==> src/rtl/ysyx_25030093_pkg.sv <==
// Shared definitions for the ysyx_25030093 write-back stage: FSM encoding,
// default data width and CSR address width.
package ysyx_25030093_pkg;

  localparam int XLEN_DEF   = 32;
  localparam int CSR_AW     = 12;
  localparam int INSTRET_W  = 64;

  typedef logic [1:0] wbu_state_t;

  localparam wbu_state_t ST_IDLE   = 2'b00;
  localparam wbu_state_t ST_WRITE  = 2'b01;
  localparam wbu_state_t ST_COMMIT = 2'b10;

endpackage

==> src/rtl/ysyx_25030093_instret_cnt.sv <==
// Retired-instruction counter; increments once per committed result and
// wraps naturally at 2^64.
module ysyx_25030093_instret_cnt
  import ysyx_25030093_pkg::*;
(
  input  logic                 clock,
  input  logic                 reset,
  input  logic                 inc,
  output logic [INSTRET_W-1:0] cnt
);

  logic [INSTRET_W-1:0] cnt_q;
  logic [INSTRET_W-1:0] cnt_d;

  assign cnt_d = cnt_q + {{(INSTRET_W-1){1'b0}}, 1'b1};

  always_ff @(posedge clock or negedge reset) begin
    if (!reset) begin
      cnt_q <= '0;
    end else if (inc) begin
      cnt_q <= cnt_d;
    end
  end

  assign cnt = cnt_q;

endmodule

==> src/rtl/ysyx_25030093_wbu.sv <==
// Write-back unit: latches one execute result, issues GPR/CSR writes, then
// hands the next PC to fetch. Optional retire counter: YSYX_25030093_WBU_INSTRET_EN.
module ysyx_25030093_wbu
  import ysyx_25030093_pkg::*;
#(
  parameter int XLEN = XLEN_DEF,
  parameter int RA_W = 5
) (
  input  logic              clock,
  input  logic              reset,
  input  logic              in_valid,
  output logic              in_ready,
  input  logic [XLEN-1:0]   rd_data,
  input  logic [XLEN-1:0]   csr_wdata,
  input  logic [XLEN-1:0]   next_pc,
  input  logic [RA_W-1:0]   rd_addr,
  input  logic              rd_wen,
  input  logic [CSR_AW-1:0] csr_addr,
  input  logic              csr_wen,
  output logic              gpr_wen,
  output logic [RA_W-1:0]   gpr_waddr,
  output logic [XLEN-1:0]   gpr_wdata,
  output logic              csr_we,
  output logic [CSR_AW-1:0] csr_waddr,
  output logic [XLEN-1:0]   csr_wdat,
  output logic              out_valid,
  input  logic              out_ready,
  output logic [XLEN-1:0]   pc_out
`ifdef YSYX_25030093_WBU_INSTRET_EN
  ,
  output logic [63:0]       instret
`endif
);

  wbu_state_t        state_q, state_d;
  logic [XLEN-1:0]   rd_data_q, csr_wdata_q, next_pc_q;
  logic [RA_W-1:0]   rd_addr_q;
  logic              rd_wen_q;
  logic [CSR_AW-1:0] csr_addr_q;
  logic              csr_wen_q;
  logic              in_fire;
  logic              out_fire;

  assign in_fire  = in_valid & in_ready;
  assign out_fire = out_valid & out_ready;

  // Anything outside the three legal encodings falls back to IDLE.
  always_comb begin
    state_d = ST_IDLE;
    case (state_q)
      ST_IDLE:   state_d = in_fire ? ST_WRITE : ST_IDLE;
      ST_WRITE:  state_d = ST_COMMIT;
      ST_COMMIT: state_d = out_ready ? ST_IDLE : ST_COMMIT;
      default:   state_d = ST_IDLE;
    endcase
  end

  always_ff @(posedge clock or negedge reset) begin
    if (!reset) begin
      state_q <= ST_IDLE;
    end else begin
      state_q <= state_d;
    end
  end

  always_ff @(posedge clock or negedge reset) begin
    if (!reset) begin
      rd_data_q   <= '0;
      csr_wdata_q <= '0;
      next_pc_q   <= '0;
      rd_addr_q   <= '0;
      rd_wen_q    <= 1'b0;
      csr_addr_q  <= '0;
      csr_wen_q   <= 1'b0;
    end else if (in_fire) begin
      rd_data_q   <= rd_data;
      csr_wdata_q <= csr_wdata;
      next_pc_q   <= next_pc;
      rd_addr_q   <= rd_addr;
      rd_wen_q    <= rd_wen;
      csr_addr_q  <= csr_addr;
      csr_wen_q   <= csr_wen;
    end
  end

  // Outputs decode the state register directly so reset clears them at once.
  assign in_ready  = (state_q == ST_IDLE);
  assign out_valid = (state_q == ST_COMMIT);
  assign gpr_wen   = (state_q == ST_WRITE) & rd_wen_q & (|rd_addr_q);
  assign csr_we    = (state_q == ST_WRITE) & csr_wen_q;

  assign gpr_waddr = rd_addr_q;
  assign gpr_wdata = rd_data_q;
  assign csr_waddr = csr_addr_q;
  assign csr_wdat  = csr_wdata_q;
  assign pc_out    = next_pc_q;

`ifdef YSYX_25030093_WBU_INSTRET_EN
  ysyx_25030093_instret_cnt u_instret (
    .clock (clock),
    .reset (reset),
    .inc   (out_fire),
    .cnt   (instret)
  );
`else
  logic unused_out_fire;
  assign unused_out_fire = out_fire;
`endif

endmodule

==> config.mk <==
export PLATFORM = ihp-sg13g2
export DESIGN_NAME = ysyx_25030093_wbu
export DESIGN_NICKNAME = d
export VERILOG_FILES = /design/src/rtl/ysyx_25030093_pkg.sv /design/src/rtl/ysyx_25030093_instret_cnt.sv /design/src/rtl/ysyx_25030093_wbu.sv
export SDC_FILE = /design/constraint.sdc
export NUM_CORES = 1
export LEC_CHECK = 0
export BUFFER_PORTS_ARGS = -buffer_cell sg13g2_buf_2
export CAP_MARGIN = 0
export CORE_MARGIN = 20
export CORE_UTILIZATION = 48
export CTS_BUF_LIST = sg13g2_buf_4 sg13g2_buf_8
export CTS_CLUSTER_SIZE = 6
export DETAILED_ROUTE_END_ITERATION = 16
export PLACE_DENSITY = 0.89
export SLEW_MARGIN = 20
export SYNTH_ARGS = -nofsm -noshare
export SYNTH_HDL_FRONTEND = slang
export SYNTH_SLANG_ARGS = --single-unit
export TNS_END_PERCENT = 5
==> constraint.sdc <==
create_clock -name clock -period 0.95 [get_ports clock]
set_input_delay 0.19 -clock clock [delete_from_list [all_inputs] [get_ports clock]]
set_output_delay 0.19 -clock clock [all_outputs]
set_load 0.02 [all_outputs]
**Word level (Yosys, flattened, before mapping)**

Cells that the tools add are included.

- Register bits: 117
- Bits of input ports: 119
- Output and inout port bits: 117
- Logic and storage cells: 19

- Muxes and demuxes: 3
- Eq/ne operators: 2
- Bitwise gates (word level): 4
- Reduce and logical (&&, ||, !) cells: 2

Operators with widths:

| cell | count |
|---|---|
| 2-bit one-hot mux with 3 select lines | 1 |
| 5-bit OR reduction | 1 |
| 1-bit bitwise AND | 4 |
| 2-bit by 1-bit == test with 1-bit output (second input constant) | 1 |
| 2-bit == test (second input constant) | 1 |
| 2-bit zero test | 1 |
| 2-bit two-way mux | 1 |
| 1-bit two-way mux | 1 |

**Longest topological paths before layout**

Gate-level depths: netlist of the first run.

- Word-level depth: 4
- Mapped depth: 6
- Mapped depth without buffers: 3

**Worst setup path before layout of the first run**

Ideal clock, no wire load.

- Path type: flip-flop to flip-flop
- Start point: register state_q[1]
- End point: register csr_wdata_q[10] (netlist: csr_wdat[10])
- Required time: 828 ps
- Stages on the path, launching flop included: 7
- Library setup time: 122 ps
- Setup slack: 0 ps
- Period minus slack after synthesis: 950 ps
- Arrival time: 828 ps
- Buffers on the path: 3
- Cells stage by stage: dfrbpq_1 nor2_2 and2_2 buf_16 buf_16 buf_16 mux2_1

- Word-level cells in the longest chain between the ends: 2

Ends and longest elaborated chain:

| what | line | RTL |
|---|---|---|
| start, declared | ysyx_25030093_wbu.sv:35 | `wbu_state_t state_q, state_d;` |
| start signal, assigned | ysyx_25030093_wbu.sv:62 | `state_q <= state_d;` |
| 2-bit zero test | ysyx_25030093_wbu.sv:87 | `assign in_ready = (state_q == ST_IDLE);` |
| via in_ready | ysyx_25030093_wbu.sv:12 | `output logic in_ready,` |
| 1-bit bitwise AND | ysyx_25030093_wbu.sv:44 | `assign in_fire = in_valid & in_ready;` |
| end signal, assigned | ysyx_25030093_wbu.sv:77 | `csr_wdata_q <= csr_wdata;` |
| end, declared | ysyx_25030093_wbu.sv:36 | `logic [XLEN-1:0] rd_data_q, csr_wdata_q, next_pc_q;` |

The timed path passes the listed nets, and every way through them passes these cells.
A chain may end at the register's enable or synchronous reset.

**Final worst setup path of the first run**

- Start point: register state_q[0]
- End point: output gpr_wen

- Word-level cells in the longest chain between the ends: 3

Ends and longest elaborated chain:

| what | line | RTL |
|---|---|---|
| 2-bit by 1-bit == test with 1-bit output | ysyx_25030093_wbu.sv:89 | `assign gpr_wen = (state_q == ST_WRITE) & rd_wen_q & (\|rd_addr_q);` |
| 1-bit bitwise AND (2 in series) | ysyx_25030093_wbu.sv:89 |  |
| end, declared | ysyx_25030093_wbu.sv:20 | `output logic gpr_wen,` |

Every way passes these cells.

==> out/summary.md, run 1 <==
The number of ports placed on the die boundary is 236. STA classifies the critical path endpoint as an output port. For the final routed database, the setup TNS stands at -11810 ps. The net count of the finished layout is 820. The synthesized netlist contains 14 unique library cells. In this run the horizontal extent of the chip is 172 um.

For the post-layout worst setup margin, the log shows -346 ps. The flow ran to the end, but the final reports show violations. The mux share of post-synthesis cell area works out to 25.1%. TritonCTS built the clock tree.

Number of CTS-inserted buffers: 49. After clock tree synthesis, the clock-pin slew on the worst setup and hold paths is 40 ps. IR analysis of the VDD net gives a maximum drop of 15100 uV.

The number of vias in the routed layout is 4128. The floorplan has 34 rows. The synthesized netlist devotes 0.152% of its cell area to compound gates. Most repeated cell in the gate-level netlist after synthesis: dfrbpq_1.

Clock skew on the completed layout was measured at 11.7 ps. In the detailed route, the total length drawn on Metal4 is 1050 um. The register bit count reported by yosys was 117. The synthesized netlist devotes 0% of its cell area to XOR and XNOR gates. The mapped cell area came out at 8370 sq um. The final worst-path cycle share is 136%. The run gives 0 as the tapcell count. The logs give 5 for the maximum level of the CTS H-tree and 430 ps for the clock latency reported for the late side of the worst-skew pair. Setup repair after global routing could not meet its margin everywhere.

Dividing the detail-routed via count by the number of cells gives 5.81. For this configuration, the core starts out at a cell density of 49.5%. The Metal3 wire length is 10700 um.

Residual overflow from global routing: 0. The fraction of final layout cells sized beyond drive strength 1 works out to 53.4%. The synthesized design spends more area on one cell type than any other, namely dfrbpq_1. The critical path start-end classification is flop to output port.

Summing the sequential cell areas from Yosys gives 68.5% of the chip area. The max-slew violation count is 0, and the average instance area after synthesis is 32.8 sq um. The actual slew at the worst max-slew pin is 229 ps, and the required time reported for the critical path endpoint is 760 ps.

The total area inside the core boundary comes to 16900 sq um. DRC violation total after the first TritonRoute iteration: 278. The first TritonRoute pass finished after 4 iterations. Based on the critical path, the design can be clocked at up to 0.772 GHz. The worst slew margin relative to its limit was 90.9%; the power density over cell area was 1690 nW/um^2. The setup slack on the worst flop-to-flop path is -160 ps.

In the routed design, unresolved DRC markers number 0. For the final HPWL from detailed placement, the log shows 15800 um. Walking the worst path, the cells encountered are buf_2, nor2b_2, and3_2, buf_8. Wire length reported by the detailed router: 28200 um.

The detailed-routing wirelength on Metal2 came out at 16500 um. Input and output buffers added on the ports amount to 235. The slowest library cell on the worst path is dfrbpq_1. Entering global routing, the biggest net connects 17 pins. The checks that failed: fanout limit, setup timing. The initial antenna violation count is 0. By area the synthesized netlist is led by dfrbpq_1 (69%), mux2_1 (24%), buf_16 (3.3%). The congestion estimate from routability-driven global placement came to 0.601. The count of nets left with antenna violations once routing finished came out at 0.

The run gives 0 as the number of antenna cells inserted. Commonest register cell after synthesis: dfrbpq_1. The shortest period the worst path allows was 1300 ps; the height of the die was 172 um. The top cell type's share of synthesized area came out at 68.5%. The max-fanout violation count was 1; the worst path arrival time was 1110 ps. From synthesis to final layout, the design area changed by 73.0%.

Classification of the worst-slack hold path: primary input to asynchronous set/reset pin. The analysis attributes to cell leakage a power of 354 nW. The utilization of the core after routing is 85.6%. For this run, the total global-route usage over all layers was measured as 11.9%.

The die covers 29600 sq um. STA classifies the critical path startpoint as a flop. For the number of global-route vias before repair, the log shows 4344.

The total chip power is 0.0244 W, and the largest buffer count on any clock path is 3. The number of endpoints failing setup at the final stage is 115, and the post-synthesis instance total is 255. The count of max-cap constraint violations was 0; the net count after synthesis was 374.

By count the netlist is led by dfrbpq_1 (117), mux2_1 (109), buf_8 (7). In this run the worst path has a maximum fanout of 3. The number of cells on the worst reg-to-reg path is 7. Root buffer selected by CTS: buf_4.

The clock drives 117 sinks. After synthesis, the largest family of logic cells by area is multiplexers. The simple logic cell fraction of the synthesized area was 0.976%.

The count of warnings emitted by yosys is 1, and the final count of hold timing violations is 0. The first global-routing pass estimated 37600 um of wire. The delay of the slowest critical-path stage was 190 ps.

Dividing the detail-routed wire length by the instance count gives 39.8 um.
## where the power goes
part	switching (W)	internal, W	total (W)
Combinational	0.00364	0.00520	0.00883
Sequential	0.00125	0.0102	0.0114
Clock	0.00162	0.00253	0.00415
## cells by family (layout without fill, tap and decap cells)
logic type,after synthesis,after routing
mux,115,115
buf+inv,14,469
compound gates,1,1
simple gates,8,8
flops,117,117
## worst max-delay path, delay by kind of cell, from the launching register on
family        cells  cell delay (ps)
simple gates      2              310
flops             1              190
buf+inv           2              170
## cells in the final DEF (no fill, tap or decap), types with 2 or more instances in the layout
cell | netlist | routed
inv_1 | 1 | 12
dlygate4sd3_1 | 0 | 116
dfrbpq_2 | 0 | 39
nor2b_2 | 0 | 2
buf_1 | 0 | 13
mux2_2 | 6 | 6
buf_8 | 7 | 84
buf_2 | 0 | 205
mux2_1 | 109 | 109
dfrbpq_1 | 117 | 78
buf_4 | 0 | 39
## what timing repair did
| action | in CTS | in global routing |
|---|---|---|
| hold buffers | 116 | 0 |
| pin swaps | 4 | 3 |
| endpoints found under the hold margin | 116 | 0 |
| setup buffers | 11 | 6 |
| resized for setup | 34 | 88 |
| endpoints found under the setup margin | 83 | 210 |
## cell type report
class / count / area, sq um
Sequential cell: 117 / 5800
Timing Repair Buffer: 408 / 5540
Fill cell: 432 / 2430
Multi-Input combinational cell: 124 / 2210
Clock buffer: 49 / 856
Clock inverter: 11 / 59.9
Inverter: 1 / 5.44
## registers in the layout (all words and copies together) (netlist names)
register   flops
csr_wdat      32
state_q        2
rd_wen_q       1
csr_wen_q      1
gpr_wdata     32
gpr_waddr      5
csr_waddr     12
pc_out        32
## per-layer routing
layer / vias to the layer above / track usage (%) / share of wire [%]
Metal1: 1904 / - / -
Metal2: 2093 / 32.9 / 59
Metal3: 131 / 16.0 / 38
Metal4: 0 / 1.03 / 3.7
Metal5: - / 0 / 0
## through the flow
| step | instances | cell area [sq um] | setup slack, ps | hold WS, ps |
|---|---|---|---|---|
| 6_report | 710 | 14500 | -346 | 52.3 |
| 5_1_grt | 710 | 14500 | -427 | 34.0 |
| 4_1_cts | 712 | 13800 | -344 | 55.8 |
| 3_5_place_dp | 525 | 10700 | -55.9 | 309 |
| 3_3_place_gp | 525 | 10700 | -7.19 | 308 |
| 2_1_floorplan | 255 | 8370 | 0.337 | 287 |
## worst paths after layout
check,startpoint,endpoint
max in group asynchronous,reset,gpr_wdata[27]$_DFFE_PN0P_
min reg2reg,csr_wdat[30]$_DFFE_PN0P_,csr_wdat[30]$_DFFE_PN0P_
max,state_q[0]$_DFF_PN0_,gpr_wen
min,reset,csr_waddr[11]$_DFFE_PN0P_
max reg2reg,state_q[1]$_DFF_PN0_,gpr_wdata[22]$_DFFE_PN0P_
min in group clock,in_valid,csr_waddr[4]$_DFFE_PN0P_
Note: power is estimated with default switching activity, not from simulation.
==> inputs of run 2 (changes only) <==
Settings changed: CELL_PAD_IN_SITES_DETAIL_PLACEMENT set to 0, CELL_PAD_IN_SITES_GLOBAL_PLACEMENT set to 1, CORE_UTILIZATION 48 to 40, CTS_BUF_LIST sg13g2_buf_4 sg13g2_buf_8 to sg13g2_buf_8.
==> run 2 against run 1 <==
Effect of this change:
- the flow still finishes with violations (fanout limit, setup timing)
- count of clock-buffer cells in the layout is the same
- sequential cell count did not move
- via count down 24%
- global-route usage shrank 4.1 points
- die area grew 15%
- register-to-register slack improved by 100 ps
- first-iteration DRC count is 70% lower
==> out/summary.md, run 2 (synthesized netlist as in run 1, its figures left out) <==
The tapcell count came out at 0 (unchanged). The run gives 7.80% (was 11.9%) as the global routing usage summed across all routing layers. The shortest period the worst path allows works out to 1110 ps (was 1300 ps). Leading cell type in the layout, fill and taps excluded: buf_2 (unchanged). Wire length of the first global-routing pass: 28600 um (was 37600 um). The remaining antenna violation count is 0 (unchanged).

The flow ran to the end, but the final reports show violations. Setup repair after global routing could not meet its margin everywhere. The number of detailed-routing iterations run before antenna repair is 4 (unchanged), and the worst-case vdd ir drop is 16500 uV (was 15100 uV). The critical path start-end classification is flop to output port (unchanged). TritonCTS built the clock tree. Count of max-cap constraint violations: 0 (unchanged). The classification of the worst-slack hold path is primary input to flop (was primary input to asynchronous set/reset pin). The average wire per cell in the routed design came out at 34.2 um (was 39.8 um).

For the number of cells after detailed placement, the log shows 522 (was 525). The Metal3 wire length came out at 9610 um (was 10700 um). The actual slew at the worst max-slew pin is 229 ps (about the same), and the clock skew is 5.12 ps (was 11.7 ps).

The family with the most delay on the worst path was simple AND/OR/NAND/NOR gates (unchanged). The number of vias in the routed layout is 3127 (was 4128). The logs give 290 ps (was 430 ps) for the clock latency reported for the late side of the worst-skew pair and 0 (unchanged) for the number of antenna cells inserted.

The tools report the total core area as 20100 sq um (was 16900 sq um). The logs give 34100 sq um (was 29600 sq um) for the total die area and 920 ps (was 1110 ps) for the worst path arrival time. Critical path capture point type: an output port (unchanged).

Final count of hold timing violations: 0 (unchanged). The max-slew violation count came out at 0 (unchanged). For the Metal4 wire length, the log shows 100 um (was 1050 um). The run gives 37 (was 34) as the number of cell rows. Standby leakage power: 615 nW (was 354 nW). The tools report the last weighted congestion value of the routability-driven placer as 0.596 (was 0.601).

The residual overflow from global routing was 0 (unchanged). The run gives 61.0% (was 85.6%) as the utilization of the core after routing. The number of sinks on the clock net is 117 (unchanged).

The number of global-route vias before repair came out at 3641 (was 4344). The post-placement setup slack came out at -42.3 ps (was -55.9 ps). The initial antenna violation count came out at 0 (unchanged).

For the largest net degree at the start of global routing, the log shows 17 (unchanged). The logs give 41.5% (was 49.5%) for the starting density of the core and 972 (was 432) for the fill cell instance count of the final layout. The count of nets after finishing is 701 (was 820), and the largest buffer count on any clock path is 3 (unchanged). The number of buffer and inverter stages on the critical path works out to 2 (unchanged). The final HPWL from detailed placement is 16000 um (was 15800 um), and the count of hold buffers inserted by post-cts repair is 0 (was 116). Via count normalized by instance count: 5.29 (was 5.81). For the worst slew margin relative to its limit, the log shows 90.9% (about the same). The delay of the slowest critical-path stage was 180 ps (was 190 ps); the wire length reported by the detailed router was 20200 um (was 28200 um). The fraction of final layout cells sized beyond drive strength 1 was 56.5% (was 53.4%). Violations in the final reports: fanout limit, setup timing (unchanged). Total DRC errors in the routed layout: 0 (unchanged). The final worst-path cycle share is 117% (was 136%), and the power density over cell area is 1920 nW/um^2 (was 1690 nW/um^2). Commonest cells after routing, fill and taps aside: buf_2 (247), dfrbpq_1 (114), mux2_1 (109) (was buf_2 (205), dlygate4sd3_1 (116), mux2_1 (109)). The detailed-routing wirelength on Metal2 was 10500 um (was 16500 um); the number of standard cells in the final layout excluding fillers was 591 (was 710). The root buffer selected by CTS is buf_8 (was buf_4).

The run gives 236 (unchanged) as the number of ports placed on the die boundary. The startpoint type of the worst setup path is a flop (unchanged). The height of the die is 185 um (was 172 um), and the maximum level of the CTS H-tree is 5 (unchanged). The DRC violation total after the first TritonRoute iteration came out at 83 (was 278). The run gives -158 ps (was -346 ps) as the post-layout worst setup margin. The number of endpoints failing setup at the final stage was 48 (was 115); the number of buffers inserted by port buffering was 235 (unchanged). The required time reported for the critical path endpoint is 760 ps (about the same), and the die span in x is 185 um (was 172 um).

The tools report the aggregate negative setup slack as -1850 ps (was -11810 ps). The area growth from synthesis to final layout works out to 46.8% (was 73.0%). Chain of cells forming the critical path: buf_1, nor2b_2, and3_1, buf_8 (was buf_2, nor2b_2, and3_2, buf_8). The slowest library cell on the worst path was dfrbpq_1 (unchanged).

For the number of CTS-inserted buffers, the log shows 49 (unchanged). The highest net fanout along the worst path came out at 3 (unchanged). The tools report the maximum clock rate as 0.903 GHz (was 0.772 GHz).

The clock-pin slew on the worst setup and hold paths came out at 20 ps (was 40 ps). Max-fanout violation count: 1 (unchanged).
-- run 2: layout make-up --
class	count	area, sq um	share of cell area [%]
inverters	1	5.44	0.0443
clock buffers	49	1160	9.41
multi-input cells	124	2210	18.0
flip-flops and latches	117	5740	46.7
repair buffers	289	3110	25.3
clock inverters	11	59.9	0.488
-- run 2: final timing paths --
path	startpoint	to	slack (ps)	depth (start not counted)
max	state_q[0]$_DFF_PN0_	gpr_wen	-160	4
max in group asynchronous	reset	pc_out[28]$_DFFE_PN0P_	450	3
max reg2reg	state_q[0]$_DFF_PN0_	csr_wdat[30]$_DFFE_PN0P_	-60	7
min reg2reg	csr_waddr[8]$_DFFE_PN0P_	csr_waddr[8]$_DFFE_PN0P_	310	1
min	next_pc[29]	pc_out[29]$_DFFE_PN0P_	90	2
min in group asynchronous	reset	gpr_wdata[13]$_DFFE_PN0P_	250	2
-- run 2: routing by layer --
metal / vias up / part of all wire, % / track usage, %
Metal1: 1669 / - / -
Metal2: 1450 / 52 / 18.5
Metal3: 8 / 47 / 13.3
Metal4: 0 / 0.49 / 0
Metal5: - / 0 / 0
-- run 2: power by group --
part	switching [W]	total, W	internal [W]
sequential	0.000871	0.0109	0.0100
clock	0.00171	0.00551	0.00380
combinational	0.00321	0.00714	0.00393
-- run 2: timing repair --
action	4_1_cts	5_1_grt
pin swaps	3	3
gates resized for setup	22	8
endpoints found under the setup margin	47	109
setup buffers	2	7
-- run 2: stage by stage --
stage          cell area [sq um]  power, W  hold slack (ps)
3_5_place_dp               10700    0.0177              309
2_1_floorplan               8370    0.0148              287
5_1_grt                    12300    0.0245             58.5
4_1_cts                    12200    0.0236             69.2
3_3_place_gp               10700    0.0175              307
6_report                   12300    0.0236             86.7
==> inputs of run 3 (changes only) <==
Settings changed: SKIP_CTS_REPAIR_TIMING set to 1.
==> run 3 against run 2 <==
Effect of this change:
- the run still ends with fanout limit, setup timing unresolved
- register-to-register slack gained 60 ps
- combinational power fell by 3.6%
- worst hold slack worse by 2.3 ps
- largest power group unchanged
- highest routed layer unchanged
- wire length down 1.3%
- final cell count is 0.85% lower
==> out/summary.md, run 3 (synthesized netlist as in run 1, its figures left out) <==
The cell area after placement is 10700 sq um (unchanged), and the die span in x is 185 um (unchanged). The logs give 5 (unchanged) for the maximum level of the CTS H-tree and 3 (was 48) for the number of endpoints failing setup at the final stage. Leading cell type in the layout, fill and taps excluded: buf_2 (unchanged). The run gives 3620 (was 3641) as the number of global-route vias before repair. The tools report the startpoint type of the worst setup path as a flop (unchanged).

The root buffer selected by CTS is buf_8 (unchanged). The shortest period the worst path allows works out to 1120 ps (was 1110 ps). Startpoint of the tightest hold check path: next_pc[27] (was next_pc[29]).

The required time reported for the critical path endpoint came out at 760 ps (about the same). The remaining antenna violation count is 0 (unchanged). The number of buffers inserted by port buffering is 235 (unchanged), and the number of vias in the routed layout is 3115 (was 3127).

The number of cell instances on the worst register-to-register path was 6 (was 7). The run finished, with violations left. The tools report the total chip power as 0.0233 W (was 0.0236 W). The via count normalized by instance count is 5.32 (was 5.29), and the number of sinks on the clock net is 117 (unchanged). The final HPWL from detailed placement was 16000 um (unchanged). Total die area: 34100 sq um (unchanged).

The largest net degree at the start of global routing came out at 17 (unchanged). The tools report the number of cell rows as 37 (unchanged). The count of nets after finishing was 696 (was 701); the last weighted congestion value of the routability-driven placer was 0.596 (unchanged). The count of cells along the worst hold path is 2 (unchanged), and the residual overflow from global routing is 0 (unchanged). The number of detailed-routing iterations run before antenna repair is 4 (unchanged), and the number of ports placed on the die boundary is 236 (unchanged).

The power density over cell area is 1920 nW/um^2 (about the same). The worst slew margin relative to its limit was 91.0% (was 90.9%). Clock-pin slew on the worst setup and hold paths: 20 ps (about the same). The tools report the capture point of the worst reg-to-reg path as csr_wdat[30]$_DFFE_PN0P_ (unchanged). For the clock latency reported for the late side of the worst-skew pair, the log shows 290 ps (about the same). The tools report the worst flop-to-flop path startpoint as state_q[1]$_DFF_PN0_ (was state_q[0]$_DFF_PN0_).

The area growth from synthesis to final layout was 44.8% (was 46.8%); the max-fanout violation count was 1 (unchanged). The number of antenna cells inserted was 0 (unchanged). Critical path capture point type: an output port (unchanged). The tools report the largest buffer count on any clock path as 3 (unchanged). Tapcell count: 0 (unchanged). Destination of the worst hold path: pc_out[27]$_DFFE_PN0P_ (was pc_out[29]$_DFFE_PN0P_). TritonCTS built the clock tree. The height of the die came out at 185 um (unchanged).

The post-layout worst setup margin is -166 ps (was -158 ps), and the highest net fanout along the worst path is 3 (unchanged). The run gives 0 (unchanged) as the max-slew violation count. For the standby leakage power, the log shows 620 nW (was 615 nW).

For the wire length reported by the detailed router, the log shows 20000 um (was 20200 um). The fraction of final layout cells sized beyond drive strength 1 works out to 56.3% (was 56.5%). The worst-case vdd ir drop was 16600 uV (was 16500 uV).

Violations in the final reports: fanout limit, setup timing (unchanged). The global routing usage summed across all routing layers is 7.68% (was 7.80%), and the initial antenna violation count is 0 (unchanged). The family with the most delay on the worst path is simple AND/OR/NAND/NOR gates (unchanged). The delay of the slowest critical-path stage works out to 200 ps (was 180 ps).

The final worst-path cycle share was 117% (about the same); the maximum clock rate was 0.896 GHz (was 0.903 GHz). For the wire length of the first global-routing pass, the log shows 28200 um (was 28600 um). The slowest library cell on the worst path is dfrbpq_1 (unchanged). The tools report the number of CTS-inserted buffers as 49 (unchanged). The starting density of the core is 41.5% (unchanged), and the actual slew at the worst max-slew pin is 226 ps (was 229 ps).

The final count of hold timing violations was 0 (unchanged). The logs give 12100 sq um (was 12300 sq um) for the final cell area excluding filler cells and 5.31 ps (was 5.12 ps) for the clock skew. Setup repair after global routing could not meet its margin everywhere. The total core area was 20100 sq um (unchanged); the number of buffer and inverter stages on the critical path was 1 (was 2).

The run gives 0 (unchanged) as the total DRC errors in the routed layout. Chain of cells forming the critical path: nor4_2, nand2b_1, and3_1, buf_8 (was buf_1, nor2b_2, and3_1, buf_8). Commonest cells after routing, fill and taps aside: buf_2 (248), dfrbpq_1 (116), mux2_1 (109) (was buf_2 (247), dfrbpq_1 (114), mux2_1 (109)). The critical path start-end classification was flop to output port (unchanged). The classification of the worst-slack hold path was primary input to flop (unchanged).

The average wire per cell in the routed design came out at 34.1 um (was 34.2 um). The tools report the worst path arrival time as 930 ps (was 920 ps). The setup slack on the worst flop-to-flop path was 0 ps (was -60 ps); the count of max-cap constraint violations was 0 (unchanged). The run gives 85 (was 83) as the DRC violation total after the first TritonRoute iteration.
-- run 3: changes by cell type in the layout (fill, tap and decap cells not counted), sizes merged --
cell,change
buf,-5
-- run 3: worst reg2reg max path: cells and delay by family (launching register included) --
| family | cells | stage delay (ps) |
|---|---|---|
| flip-flops | 1 | 180 |
| multiplexers | 1 | 150 |
| buffers and inverters | 3 | 280 |
| AND/OR/NAND/NOR | 2 | 220 |
-- run 3: power breakdown --
part           total (W)  internal [W]  switching [W]
Sequential        0.0109        0.0100       0.000871
Clock            0.00551       0.00380        0.00171
Combinational    0.00688       0.00372        0.00316
-- run 3: stage by stage --
step                      std cells  utilization [%]  worst slack (ps)  hold slack (ps)  TNS, ps
after floorplan                 255                -             0.337              287        0
after global placement          522             53.2             -22.8              307     -353
after detailed placement        522             53.2             -42.3              309     -785
after CTS                       582             59.2              -258             69.3    -1660
after global routing            586             60.1              -228             58.6    -1290
final                           586             60.1              -166             84.4     -361
-- run 3: worst max path at each step --
stage | start | endpoint | slack (ps) | cells past startpoint
final | gpr_waddr[3]$_DFFE_PN0P_ | gpr_wen | -170 | 4
after global routing | gpr_waddr[3]$_DFFE_PN0P_ | gpr_wen | -230 | 4
after CTS | state_q[0]$_DFF_PN0_ | gpr_wen | -260 | 4
after detailed placement | state_q[1]$_DFF_PN0_ | csr_wdat[1]$_DFFE_PN0P_ | -40 | 5
after global placement | state_q[1]$_DFF_PN0_ | gpr_wdata[3]$_DFFE_PN0P_ | -20 | 5
after floorplan | state_q[1]$_DFF_PN0_ | csr_wdat[10]$_DFFE_PN0P_ | 0.3 | 6
-- run 3: routing by layer --
metal / wire length (um) / GRT usage [%] / up-vias
Metal1: - / - / 1659
Metal2: 10300 / 18.0 / 1444
Metal3: 9550 / 13.2 / 12
Metal4: 120 / 0 / 0
Metal5: 0 / 0 / -
-- run 3: cell type report --
cell class                 instances  area, sq um
fill                             985         8030
sequential                       117         5730
timing repair buffer             284         2950
multi-input combinational        124         2210
clock buffer                      49         1160
clock inverter                    11         59.9
inverter                           1         5.44
